<file path="src/rtl/alu_operand_seq.sv">
// Operand sequencer for the 8-bit ALU subtractor.
// Collects two operands from a valid/ready byte stream and drives them to the subtractor.
// Registers the result with status flags and offers it downstream.
// Only one operation is in flight at a time.
module alu_operand_seq #(
    parameter int unsigned WIDTH = 8,
    parameter int unsigned CNT_W = 16
) (
    input  logic             clk_i,
    input  logic             rst_i,
    input  logic [WIDTH-1:0] in_data_i,
    input  logic             in_valid_i,
    output logic             in_ready_o,
    output logic [WIDTH-1:0] data0_o,
    output logic [WIDTH-1:0] data1_o,
    input  logic [WIDTH-1:0] sub_result_i,
    output logic [WIDTH-1:0] res_data_o,
    output logic             res_borrow_o,
    output logic             res_ovf_o,
    output logic             res_zero_o,
    output logic             res_valid_o,
    input  logic             res_ready_i,
    output logic [CNT_W-1:0] op_count_o
);

    typedef enum logic [1:0] {
        StLoadA,
        StLoadB,
        StExec,
        StOut
    } state_e;

    state_e state_q, state_d;

    logic [WIDTH-1:0] data0_q, data0_d;
    logic [WIDTH-1:0] data1_q, data1_d;
    logic [WIDTH-1:0] res_data_q, res_data_d;
    logic             borrow_q, borrow_d;
    logic             ovf_q, ovf_d;
    logic             zero_q, zero_d;
    logic             res_valid_q, res_valid_d;
    logic [CNT_W-1:0] op_count_q, op_count_d;

    logic in_ready;
    logic in_hs;
    logic out_hs;

    // State register
    always_ff @(posedge clk_i) begin
        if (rst_i) begin
            state_q <= StLoadA;
        end else begin
            state_q <= state_d;
        end
    end

    // Next-state logic
    always_comb begin
        state_d = state_q;
        unique case (state_q)
            StLoadA: if (in_hs)  state_d = StLoadB;
            StLoadB: if (in_hs)  state_d = StExec;
            StExec:              state_d = StOut;
            StOut:   if (out_hs) state_d = StLoadA;
            default:             state_d = StLoadA;
        endcase
    end

    // FSM outputs: ready depends only on state, never on res_ready_i
    always_comb begin
        in_ready = (state_q == StLoadA) || (state_q == StLoadB);
        in_hs    = in_ready && in_valid_i;
        out_hs   = (state_q == StOut) && res_valid_q && res_ready_i;
    end

    // Datapath next-state: operand latches, result capture and completion counter
    always_comb begin
        data0_d     = data0_q;
        data1_d     = data1_q;
        res_data_d  = res_data_q;
        borrow_d    = borrow_q;
        ovf_d       = ovf_q;
        zero_d      = zero_q;
        res_valid_d = res_valid_q;
        op_count_d  = op_count_q;
        if (in_hs && (state_q == StLoadA)) begin
            data0_d = in_data_i;
        end
        if (in_hs && (state_q == StLoadB)) begin
            data1_d = in_data_i;
        end
        if (state_q == StExec) begin
            res_data_d  = sub_result_i;
            borrow_d    = data0_q < data1_q;
            zero_d      = sub_result_i == '0;
            // Signed overflow: operands differ in sign and result sign differs from minuend
            ovf_d       = (data0_q[WIDTH-1] != data1_q[WIDTH-1]) &&
                          (sub_result_i[WIDTH-1] != data0_q[WIDTH-1]);
            res_valid_d = 1'b1;
        end
        if (out_hs) begin
            res_valid_d = 1'b0;
            op_count_d  = op_count_q + 1'b1;
        end
    end

    // Datapath registers
    always_ff @(posedge clk_i) begin
        if (rst_i) begin
            data0_q     <= '0;
            data1_q     <= '0;
            res_data_q  <= '0;
            borrow_q    <= 1'b0;
            ovf_q       <= 1'b0;
            zero_q      <= 1'b0;
            res_valid_q <= 1'b0;
            op_count_q  <= '0;
        end else begin
            data0_q     <= data0_d;
            data1_q     <= data1_d;
            res_data_q  <= res_data_d;
            borrow_q    <= borrow_d;
            ovf_q       <= ovf_d;
            zero_q      <= zero_d;
            res_valid_q <= res_valid_d;
            op_count_q  <= op_count_d;
        end
    end

    assign in_ready_o   = in_ready;
    assign data0_o      = data0_q;
    assign data1_o      = data1_q;
    assign res_data_o   = res_data_q;
    assign res_borrow_o = borrow_q;
    assign res_ovf_o    = ovf_q;
    assign res_zero_o   = zero_q;
    assign res_valid_o  = res_valid_q;
    assign op_count_o   = op_count_q;

endmodule
</file>
<file path="config.mk">
export PLATFORM = ihp-sg13g2
export DESIGN_NAME = alu_operand_seq
export DESIGN_NICKNAME = d
export VERILOG_FILES = /design/src/rtl/alu_operand_seq.sv
export SDC_FILE = /design/constraint.sdc
export NUM_CORES = 1
export LEC_CHECK = 0
export ABC_AREA = 1
export BUFFER_PORTS_ARGS = -buffer_cell sg13g2_buf_2
export CORE_MARGIN = 25
export CORE_UTILIZATION = 45
export DETAILED_ROUTE_END_ITERATION = 8
export GPL_ROUTABILITY_DRIVEN = 1
export GPL_TIMING_DRIVEN = 0
export PLACE_DENSITY = 0.71
export SYNTH_ARGS = -nofsm -noshare
export SYNTH_HDL_FRONTEND = slang
export SYNTH_SLANG_ARGS = --single-unit
</file>
<file path="constraint.sdc">
create_clock -name clk_i -period 1.76 [get_ports clk_i]
set_input_delay 0.264 -clock clk_i [delete_from_list [all_inputs] [get_ports clk_i]]
set_output_delay 0.264 -clock clk_i [all_outputs]
set_load 0.03 [all_outputs]
</file>
After elaboration in Yosys (flattened, before gate mapping)
Index checks and enable logic that the tools add are counted.

storage, ports and cells
  register bits = 46
  latch bits = 0
  RAM bits = 0
  bits in read-only memories = 0
  input bits = 20
  output and inout port bits = 45
  logic and storage cells = 34
  memories kept = 0

operators by class
  add/subtract/negate cells = 1
  $mul = 0
  divide/modulo/power cells = 0
  $lt $le $gt $ge = 1
  equality and inequality tests = 8
  shifts and indexed selects = 0
  multiplexer cells = 4
  bitwise logic cells = 0
  reduce and logical (&&, ||, !) cells = 11

operator list
  cell                     count
  $add A16 B1 Y16 const B  1
  $logic_not A8 Y1         1
  $lt A8 B8 Y1             1
  $pmux W2 S4              1
  $logic_and A1 B1 Y1      6
  $mux W2                  3
  $ne A2 B2 Y1 const B     3
  $eq A2 B2 Y1 const B     2
  $reduce_and A3 Y1        1
  $eq A2 B1 Y1 const B     1
  $logic_not A2 Y1         1
  $ne A1 B1 Y1             2
  $reduce_or A2 Y1         1
  $logic_or A1 B1 Y1       1

Longest topological paths before layout
Gate-level depths: netlist of the first run.

  depth after elaboration = 5
  mapped depth = 11
  depth with buffers taken out = 11

Worst setup path before layout of the first run
OpenSTA, ideal clock, no wires.

  path type = register to register
  start point = register op_count_q[1], in the netlist op_count_o[1]
  end point = register op_count_q[15], in the netlist op_count_o[15]
  data arrival time = 1.309 ns
  required time = 1.642 ns
  slack = 0.333 ns
  stages on the path, launching flop included = 11
  clock period less this slack = 1.427 ns
  path through = dfrbpq_1 > nand2_2 > nor2b_1 > nand3_1 > nor3_2 > nand4_1 > nor3_2 > nand2_2 > nor2b_2 > nand3_1 > nor2b_1

on the way
  cells in the longest elaborated chain, start to end = 1

ends and longest elaborated chain
  item                      RTL line  source
  start: declaration        42        logic [CNT_W-1:0] op_count_q, op_count_d;
  start signal: assignment  126       op_count_q <= op_count_d;
  $add A16 B1 Y16           103       op_count_d = op_count_q + 1'b1;

No other way between the ends.
A chain may end at the register's enable or synchronous reset.

Worst setup path in the final report of the first run
  start point = register op_count_q[0], in the netlist op_count_o[0]
  end point = register op_count_q[15], in the netlist op_count_o[15]

The elaborated chain is that of the path after synthesis.

==> impl_metrics.json, run 1 <==
{
  "status": "finished, final reports clean",
  "path_depth": 10,
  "clk_pin_slew_ns": 0.05,
  "drt_pass1_iterations": 4,
  "synth-warning-count": 1,
  "drt-total-wl_mm": 8.07,
  "max-clock-path-buffers": 2,
  "power.leakage_nw": 213,
  "grt_pass1_wl_mm": 12.2,
  "place_ws_ns": 0.132,
  "overflow": 0,
  "setup_slack_ns": 0.230,
  "max_slew.worst_pin.slew_ns": 0.217,
  "finalMaxSlewViolations": 0,
  "holdPathStages": 3,
  "vias": 1896,
  "cts_resized": 0,
  "start_util_pct": 47.7,
  "htreeDepth": 3,
  "synth_area_mm2": 0.00378,
  "crit_family": "simple AND/OR/NAND/NOR gates",
  "cp.arrival_ns": 1.65,
  "cts_buffers": 9,
  "p_total_mw": 2.12,
  "drt_iter0_markers": 120,
  "die_y_um": 142,
  "hold_violations": 0,
  "place.gp.congestion": 0.535,
  "syn_inst": 234,
  "antenna_found_initial": 0,
  "diodes": 0,
  "num_rows": 23,
  "yosysSeqAreaShare_pct": 59.6,
  "synth.distinct_cells": 20,
  "io_pins": 65,
  "drv_fanout": 0,
  "maxCapViolCount": 0,
  "peakVddDrop_mv": 4.91,
  "power.density_mw_per_mm2": 433,
  "placed_cell_area_mm2": 0.00475,
  "layout_common_cells": "buf_2, dfrbpq_1, tiehi, inv_1, a21oi_1",
  "worstRegToRegCells": 10,
  "finalSetupViolations": 0,
  "ys_ff_latch": 46,
  "tap_cells": 0,
  "fin_hold_ws_ns": 0.205,
  "grt_max_degree": 9,
  "port_buffers": 64,
  "postCtsHoldBufs": 0,
  "cts_sinks": 46,
  "via_per_inst": 5.21,
  "drive_gt1_share_pct": 22.5,
  "die_x_um": 142,
  "cp_slowest_stage_delay_ns": 0.23,
  "wl_per_cell_um": 22.2,
  "cts_setup_buffers": 0,
  "fin_skew_ns": 0.00695,
  "grtUsageTotal_pct": 5.67,
  "clockRootBuffer": "buf_4",
  "start_kind": "flip-flop",
  "cts_tree": "done",
  "max_freq_mhz": 654,
  "hold_class": "input pin to flip-flop",
  "ant_nets": 0,
  "drc": 0,
  "min_period_ns": 1.53,
  "required_ns": 1.88,
  "clock_latency_ns": 0.23,
  "crit_fanout": 4,
  "hpwl_mm": 6.57,
  "post_synth.cell_area_avg_um2": 16.2,
  "syn2layout_area_growth_pct": 29.7,
  "slowest_stage": "dfrbpq_1",
  "core_area_mm2": 0.00793,
  "grt_setup_unrepaired": "false",
  "crit_path_end_kind": "flip-flop",
  "timing.setup.critical_path_class": "flip-flop to flip-flop",
  "nNetsFinal": 384,
  "min_period_over_period_pct": 86.9,
  "fin_setup_tns_ns": 0,
  "slew_headroom_pct": 91.3,
  "dieArea_mm2": 0.0201,
  "final_common_cell": "buf_2",
  "path_buf_inv": 0,
  "grt_pass1_vias": 1920,
  "path_cells": "nand2_2 > nor2b_1 > nand3_1 > nor3_2 > nand4_1 > nor3_2 > nand2_2 > nor2b_2 > nand3_1 > nor2b_1",
  "final_area_mm2": 0.00490
}
[path summary, 6_finish.rpt]
kind,from,endpoint,slack [ns]
max,op_count_o[0],op_count_o[15],0.23
min,sub_result_i[3],res_data_o[3],0.21
max reg2reg,op_count_o[0],op_count_o[15],0.23
min reg2reg,res_data_o[2],res_data_o[2],0.30
[worst register-to-register path, delay by kind of cell, from the launching register on]
kind	cells	stage delay [ns]
flip-flops	1	0.23
AND/OR/NAND/NOR	10	1.19
[layer usage]
layer,wire length [um],vias to the layer above,global-route usage (%)
Metal2,4390,836,14.7
Metal1,-,1019,-
Metal5,0,-,0
Metal3,3500,41,8.72
Metal4,182,0,0
[state kept, by name, indices dropped and copies added (netlist names)]
register	count
res_ovf_o	1
res_borrow_o	1
data1_o	8
res_zero_o	1
state_q	2
data0_o	8
res_data_o	8
res_valid_o	1
op_count_o	16
[synthesized netlist by cell type]
master	number	area, um2
inv_1	43	234
nand3_1	4	36.3
a21oi_1	33	299
nor3_1	15	136
nand2_2	5	54.4
buf_1	7	50.8
nand2_1	12	87.1
nor2_1	20	145
dfrbpq_1	46	2250
nor2b_1	5	45.4
tiehi	1	7.26
nand4_1	2	21.8
a221oi_1	1	14.5
nor2b_2	1	12.7
nand2b_1	1	9.07
nor2_2	1	10.9
o21ai_1	29	263
a22oi_1	4	43.4
nor3_2	2	32.7
nor4_1	2	21.8
[cells by family after synthesis]
| logic type | synth area share (%) |
|---|---|
| AOI/OAI and AO/OA | 16.4 |
| buffers and inverters | 7.54 |
| DFF | 59.6 |
| other | 0.192 |
| and+or+nand+nor | 16.2 |
[stage by stage]
step	cells	utilization, %
after floorplan	279	-
after detailed placement	352	59.9
after global placement	343	59.1
final	364	61.8
after CTS	363	61.7
after global routing	364	61.8
[power by group]
group | switching [mW] | internal (mW)
clock network | 0.223 | 0.191
logic | 0.141 | 0.0682
registers | 0.0222 | 1.47
total | 0.386 | 1.73
[layout make-up]
class	count	area, um2
Sequential cell	46	2250
Tie cell	46	334
Clock buffer	9	131
Multi-Input combinational cell	137	1230
Buffer	7	50.8
Timing Repair Buffer	74	653
Clock inverter	2	10.9
Fill cell	414	3030
Inverter	43	234
Power figures use the tool's default switching activity.
==> run 2, diff against run 1 <==
Settings changed: ABC_AREA 1 to 0, CTS_BUF_LIST set to sg13g2_buf_16, PLACE_DENSITY 0.71 to 0.7.
==> impl_metrics.json, run 2 <==
{
  "required_ns": 1.79,
  "layout.cells.non_filler": 364,
  "drt-total-wl_mm": 8.33,
  "postCtsHoldBufs": 0,
  "grt_max_degree": 9,
  "place.gp.congestion": 0.515,
  "synthTopCellsByCount": "nand2_1, dfrbpq_1, a21oi_1, nor2_1, xor2_1",
  "reg2reg_slack_ns": 0.23,
  "antenna_found_initial": 0,
  "cts_resized": 0,
  "final_common_cell": "buf_2",
  "hold_violations": 0,
  "ys.flop_type": "dfrbpq_1",
  "max-clock-path-buffers": 2,
  "max_slew.worst_pin.slew_ns": 0.393,
  "nNetsFinal": 384,
  "ys_ff_latch": 46,
  "drc": 0,
  "cts_tree": "done",
  "io_pins": 65,
  "finalSetupViolations": 0,
  "rr_endpoint": "op_count_o[15]",
  "drt_iter0_markers": 76,
  "holdPathStages": 2,
  "finalMaxSlewViolations": 0,
  "num_rows": 24,
  "grtUsageTotal_pct": 5.73,
  "placed_cell_area_mm2": 0.00489,
  "die_y_um": 144,
  "max_freq_mhz": 655,
  "power.density_mw_per_mm2": 511,
  "timing.setup.critical_path_class": "flip-flop to flip-flop",
  "cts_setup_buffers": 0,
  "maxCapViolCount": 0,
  "cp.arrival_ns": 1.56,
  "cts_buffers": 9,
  "synthXorXnorAreaFrac_pct": 5.53,
  "hpwl_mm": 6.67,
  "metal4_length_um": 146,
  "min-delay-start": "rst_i",
  "min_period_over_period_pct": 86.7,
  "slew_headroom_pct": 84.3,
  "grt_pass1_wl_mm": 12.5,
  "grt_pass1_vias": 1916,
  "crit_path_start": "state_q[0]",
  "vias": 1874,
  "synth-warning-count": 1,
  "drt_pass1_iterations": 4,
  "port_buffers": 63,
  "wl_metal3_mm": 3.67,
  "yosysTopAreaCellShare_pct": 57.3,
  "start_util_pct": 46.8,
  "largest_register_ff_count": 16,
  "place_inst": 353,
  "crit_fanout": 8,
  "synth-simple-area-share_pct": 24.2,
  "drv_fanout": 0,
  "dieArea_mm2": 0.0206,
  "worstRegToRegCells": 6,
  "syn_inst": 237,
  "final_area_mm2": 0.00531,
  "synth_compound_area_share_pct": 10.1,
  "clk_pin_slew_ns": 0.02,
  "ant_nets": 0,
  "syn2layout_area_growth_pct": 34.9,
  "htreeDepth": 3,
  "peakVddDrop_mv": 5.54,
  "synth.area.mux_share_pct": 0,
  "status": "finished, final reports clean",
  "wl_per_cell_um": 22.9,
  "tap_cells": 0,
  "r2r_start": "state_q[0]",
  "start_kind": "flip-flop",
  "wl_metal2_mm": 4.51,
  "overflow": 0,
  "clock_latency_ns": 0.16,
  "hold_class": "input pin to flip-flop",
  "fin_skew_ns": 0.00507,
  "power.leakage_nw": 219,
  "drive_gt1_share_pct": 20.1,
  "slowest_stage": "nand4_1",
  "yosysMostFrequentCell": "nand2_1",
  "layout_common_cells": "buf_2, nand2_1, dfrbpq_1, tiehi, a21oi_1",
  "cts_sinks": 46,
  "fin_setup_tns_ns": 0,
  "path_cells": "nand4_1 > nor4_2 > buf_1 > and4_1 > nand3_1 > a21oi_1",
  "synth_top_area_cell": "dfrbpq_1",
  "core_area_mm2": 0.00840,
  "netlist_top_cells_area": "dfrbpq_1, nand2_1, a21oi_1",
  "yosysSeqAreaShare_pct": 57.3,
  "die_x_um": 144,
  "synth_area_mm2": 0.00394,
  "post_synth.cell_area_avg_um2": 16.6,
  "synth.distinct_cells": 23,
  "cp_slowest_stage_delay_ns": 0.27,
  "min_period_ns": 1.53,
  "min_to": "op_count_o[15]",
  "grt_setup_unrepaired": "false",
  "via_per_inst": 5.15,
  "crit_path_end_kind": "flip-flop",
  "clockRootBuffer": "buf_16",
  "synth_comb_area_leader": "simple AND/OR/NAND/NOR gates",
  "diodes": 0
}
==> run 2: cell families (layout without fill, tap and decap cells) <==
kind of cell | after synthesis | after routing
buf+inv | 17 | 99
flops | 46 | 46
xor+xnor | 15 | 15
compound gates | 42 | 42
simple gates | 116 | 116
other cells | 1 | 46
==> run 2: power by group <==
group          total [mW]  internal (mW)  switching [mW]
sequential           1.48           1.46          0.0197
combinational       0.172         0.0600           0.112
clock                1.06          0.745           0.313
==> run 2: how the worst max path moves through the flow <==
stage	end	cells past startpoint
2_1_floorplan	op_count_o[15]	5
3_5_place_dp	op_count_o[15]	7
3_3_place_gp	op_count_o[15]	6
6_report	op_count_o[15]	6
5_1_grt	op_count_o[15]	6
4_1_cts	op_count_o[15]	6
==> run 2: worst max-delay path: cells and delay by family, from the launching register on <==
| kind | cells | cell delay (ns) |
|---|---|---|
| AND/OR/NAND/NOR | 4 | 0.86 |
| flip-flops | 1 | 0.24 |
| buffers and inverters | 1 | 0.23 |
| AO/OA/AOI/OAI | 1 | 0.09 |
==> run 2: final cells by class <==
class	count	area (um2)
fillers	455	3090
multi-input cells	173	1570
plain buffers	8	58.1
tie cells	46	334
inverters	9	49.0
clock buffers	9	408
clock inverters	2	10.9
repair buffers	71	630
flip-flops and latches	46	2250
==> run 2: metrics by stage <==
stage / util (%) / hold slack, ns / total power, mW / worst slack (ns)
after detailed placement: 58.2 / 0.289 / 1.67 / 0.158
after global routing: 63.2 / 0.262 / 2.80 / 0.0895
after global placement: 57.5 / 0.287 / 1.66 / 0.142
final: 63.2 / 0.261 / 2.71 / 0.233
after floorplan: - / 0.315 / 1.59 / 0.418
after CTS: 63.2 / 0.262 / 2.73 / 0.213
==> run 2: routing by layer <==
metal	global-route usage, %	vias up	share of wire [%]
Metal1	-	1033	-
Metal2	14.6	809	54
Metal3	8.98	32	44
Metal4	0	0	1.8
Metal5	0	-	0
==> run 3, diff against run 2 <==
Settings changed: REMOVE_ABC_BUFFERS set to 1.
==> impl_metrics.json, run 3 (synthesized netlist as in run 2, its figures left out) <==
{
  "hold_class": "input pin to flip-flop",
  "fin_setup_tns_ns": 0,
  "start_util_pct": 46.8,
  "overflow": 0,
  "place_ws_ns": 0.181,
  "largest_register_ff_count": 16,
  "place_inst": 350,
  "drc": 0,
  "cts_sinks": 46,
  "cts_resized": 0,
  "grt_setup_unrepaired": "false",
  "metal4_length_um": 95,
  "clock_latency_ns": 0.16,
  "grtUsageTotal_pct": 5.67,
  "grt_util_metal2_pct": 14.5,
  "setup_slack_ns": 0.252,
  "wl_per_cell_um": 23.0,
  "power.density_mw_per_mm2": 512,
  "hpwl_mm": 6.59,
  "max-clock-path-buffers": 2,
  "max_slew.worst_pin.slew_ns": 0.375,
  "port_buffers": 64,
  "crit_fanout": 8,
  "maxCapViolCount": 0,
  "syn2layout_area_growth_pct": 34.4,
  "drt_pass1_iterations": 4,
  "fin_skew_ns": 0.00151,
  "min_period_ns": 1.51,
  "grt_max_degree": 9,
  "drt-total-wl_mm": 8.31,
  "fillers": 449,
  "htreeDepth": 3,
  "core_area_mm2": 0.00840,
  "slew_headroom_pct": 85.1,
  "wl_metal2_mm": 4.50,
  "finalMaxSlewViolations": 0,
  "drt_iter0_markers": 112,
  "postCtsHoldBufs": 0,
  "crit_path_end_kind": "flip-flop",
  "grt_pass1_wl_mm": 12.4,
  "ant_nets": 0,
  "via_per_inst": 5.04,
  "required_ns": 1.80,
  "metal3_usage_pct": 8.82,
  "num_rows": 24,
  "final_common_cell": "buf_2",
  "cp.arrival_ns": 1.54,
  "layout_common_cells": "buf_2, nand2_1, dfrbpq_1, tiehi, a21oi_1",
  "globalRoute.busiestLayer": "Metal2",
  "peakVddDrop_mv": 4.78,
  "cts_tree": "done",
  "drv_fanout": 0,
  "path_cells": "nand4_1 > nor4_2 > buf_1 > and4_1 > a21o_1 > a21oi_1",
  "die_y_um": 144,
  "place.gp.congestion": 0.527,
  "diodes": 0,
  "grt_use_metal4_pct": 0,
  "nNetsFinal": 381,
  "max_freq_mhz": 663,
  "grt_pass1_vias": 1876,
  "vias": 1820,
  "cts_setup_buffers": 0,
  "timing.setup.critical_path_class": "flip-flop to flip-flop",
  "clockRootBuffer": "buf_16",
  "wl_metal3_mm": 3.72,
  "antenna_found_initial": 0,
  "io_pins": 65,
  "slowest_stage": "nor4_2",
  "dieArea_mm2": 0.0206,
  "clk_pin_slew_ns": 0.02,
  "drive_gt1_share_pct": 20.5,
  "hold_violations": 0,
  "start_kind": "flip-flop",
  "path_buf_inv": 1,
  "status": "finished, final reports clean",
  "die_x_um": 144,
  "crit_family": "simple AND/OR/NAND/NOR gates",
  "tap_cells": 0,
  "power.leakage_nw": 222,
  "cp_slowest_stage_delay_ns": 0.27,
  "finalSetupViolations": 0,
  "layout.cells.non_filler": 361,
  "p_total_mw": 2.71,
  "cts_buffers": 9,
  "min_period_over_period_pct": 85.7
}
==> run 3: through the flow <==
step / util [%] / instance area (um2) / hold WS (ns)
finish: 63.0 / 5290 / 0.283
global route: 63.0 / 5290 / 0.269
CTS: 63.0 / 5290 / 0.267
detailed placement: 58.0 / 4870 / 0.291
global placement: 56.9 / 4780 / 0.286
floorplan: - / 4200 / 0.314
==> run 3: cell type report <==
class	count	area (um2)	share of cell area, %
Clock buffer	9	408	7.72
Sequential cell	46	2250	42.6
Tie cell	46	334	6.31
Multi-Input combinational cell	173	1570	29.6
Clock inverter	2	10.9	0.206
Inverter	9	49.0	0.926
Timing Repair Buffer	76	668	12.6
==> run 3: power breakdown <==
| part | internal, mW | switching [mW] |
|---|---|---|
| registers | 1.46 | 0.0194 |
| logic | 0.0589 | 0.111 |
| clock network | 0.745 | 0.314 |
==> run 3: worst min-delay path: stages <==
cell,delay [ns]
buf_2,0.06
nand2_1,0.03
a21oi_1,0.05
==> run 3: layer usage <==
layer	vias up	share of wire, %
Metal1	1023	-
Metal2	786	54
Metal3	11	45
Metal4	0	1.1
Metal5	-	0
==> run 3: path summary, 6_finish.rpt <==
check,from,end,slack [ns],cells past startpoint
max,state_q[0],op_count_o[15],0.25,6
min,in_data_i[0],data1_o[0],0.28,3
max reg2reg,state_q[0],op_count_o[15],0.25,6
min reg2reg,res_data_o[7],res_data_o[7],0.29,2
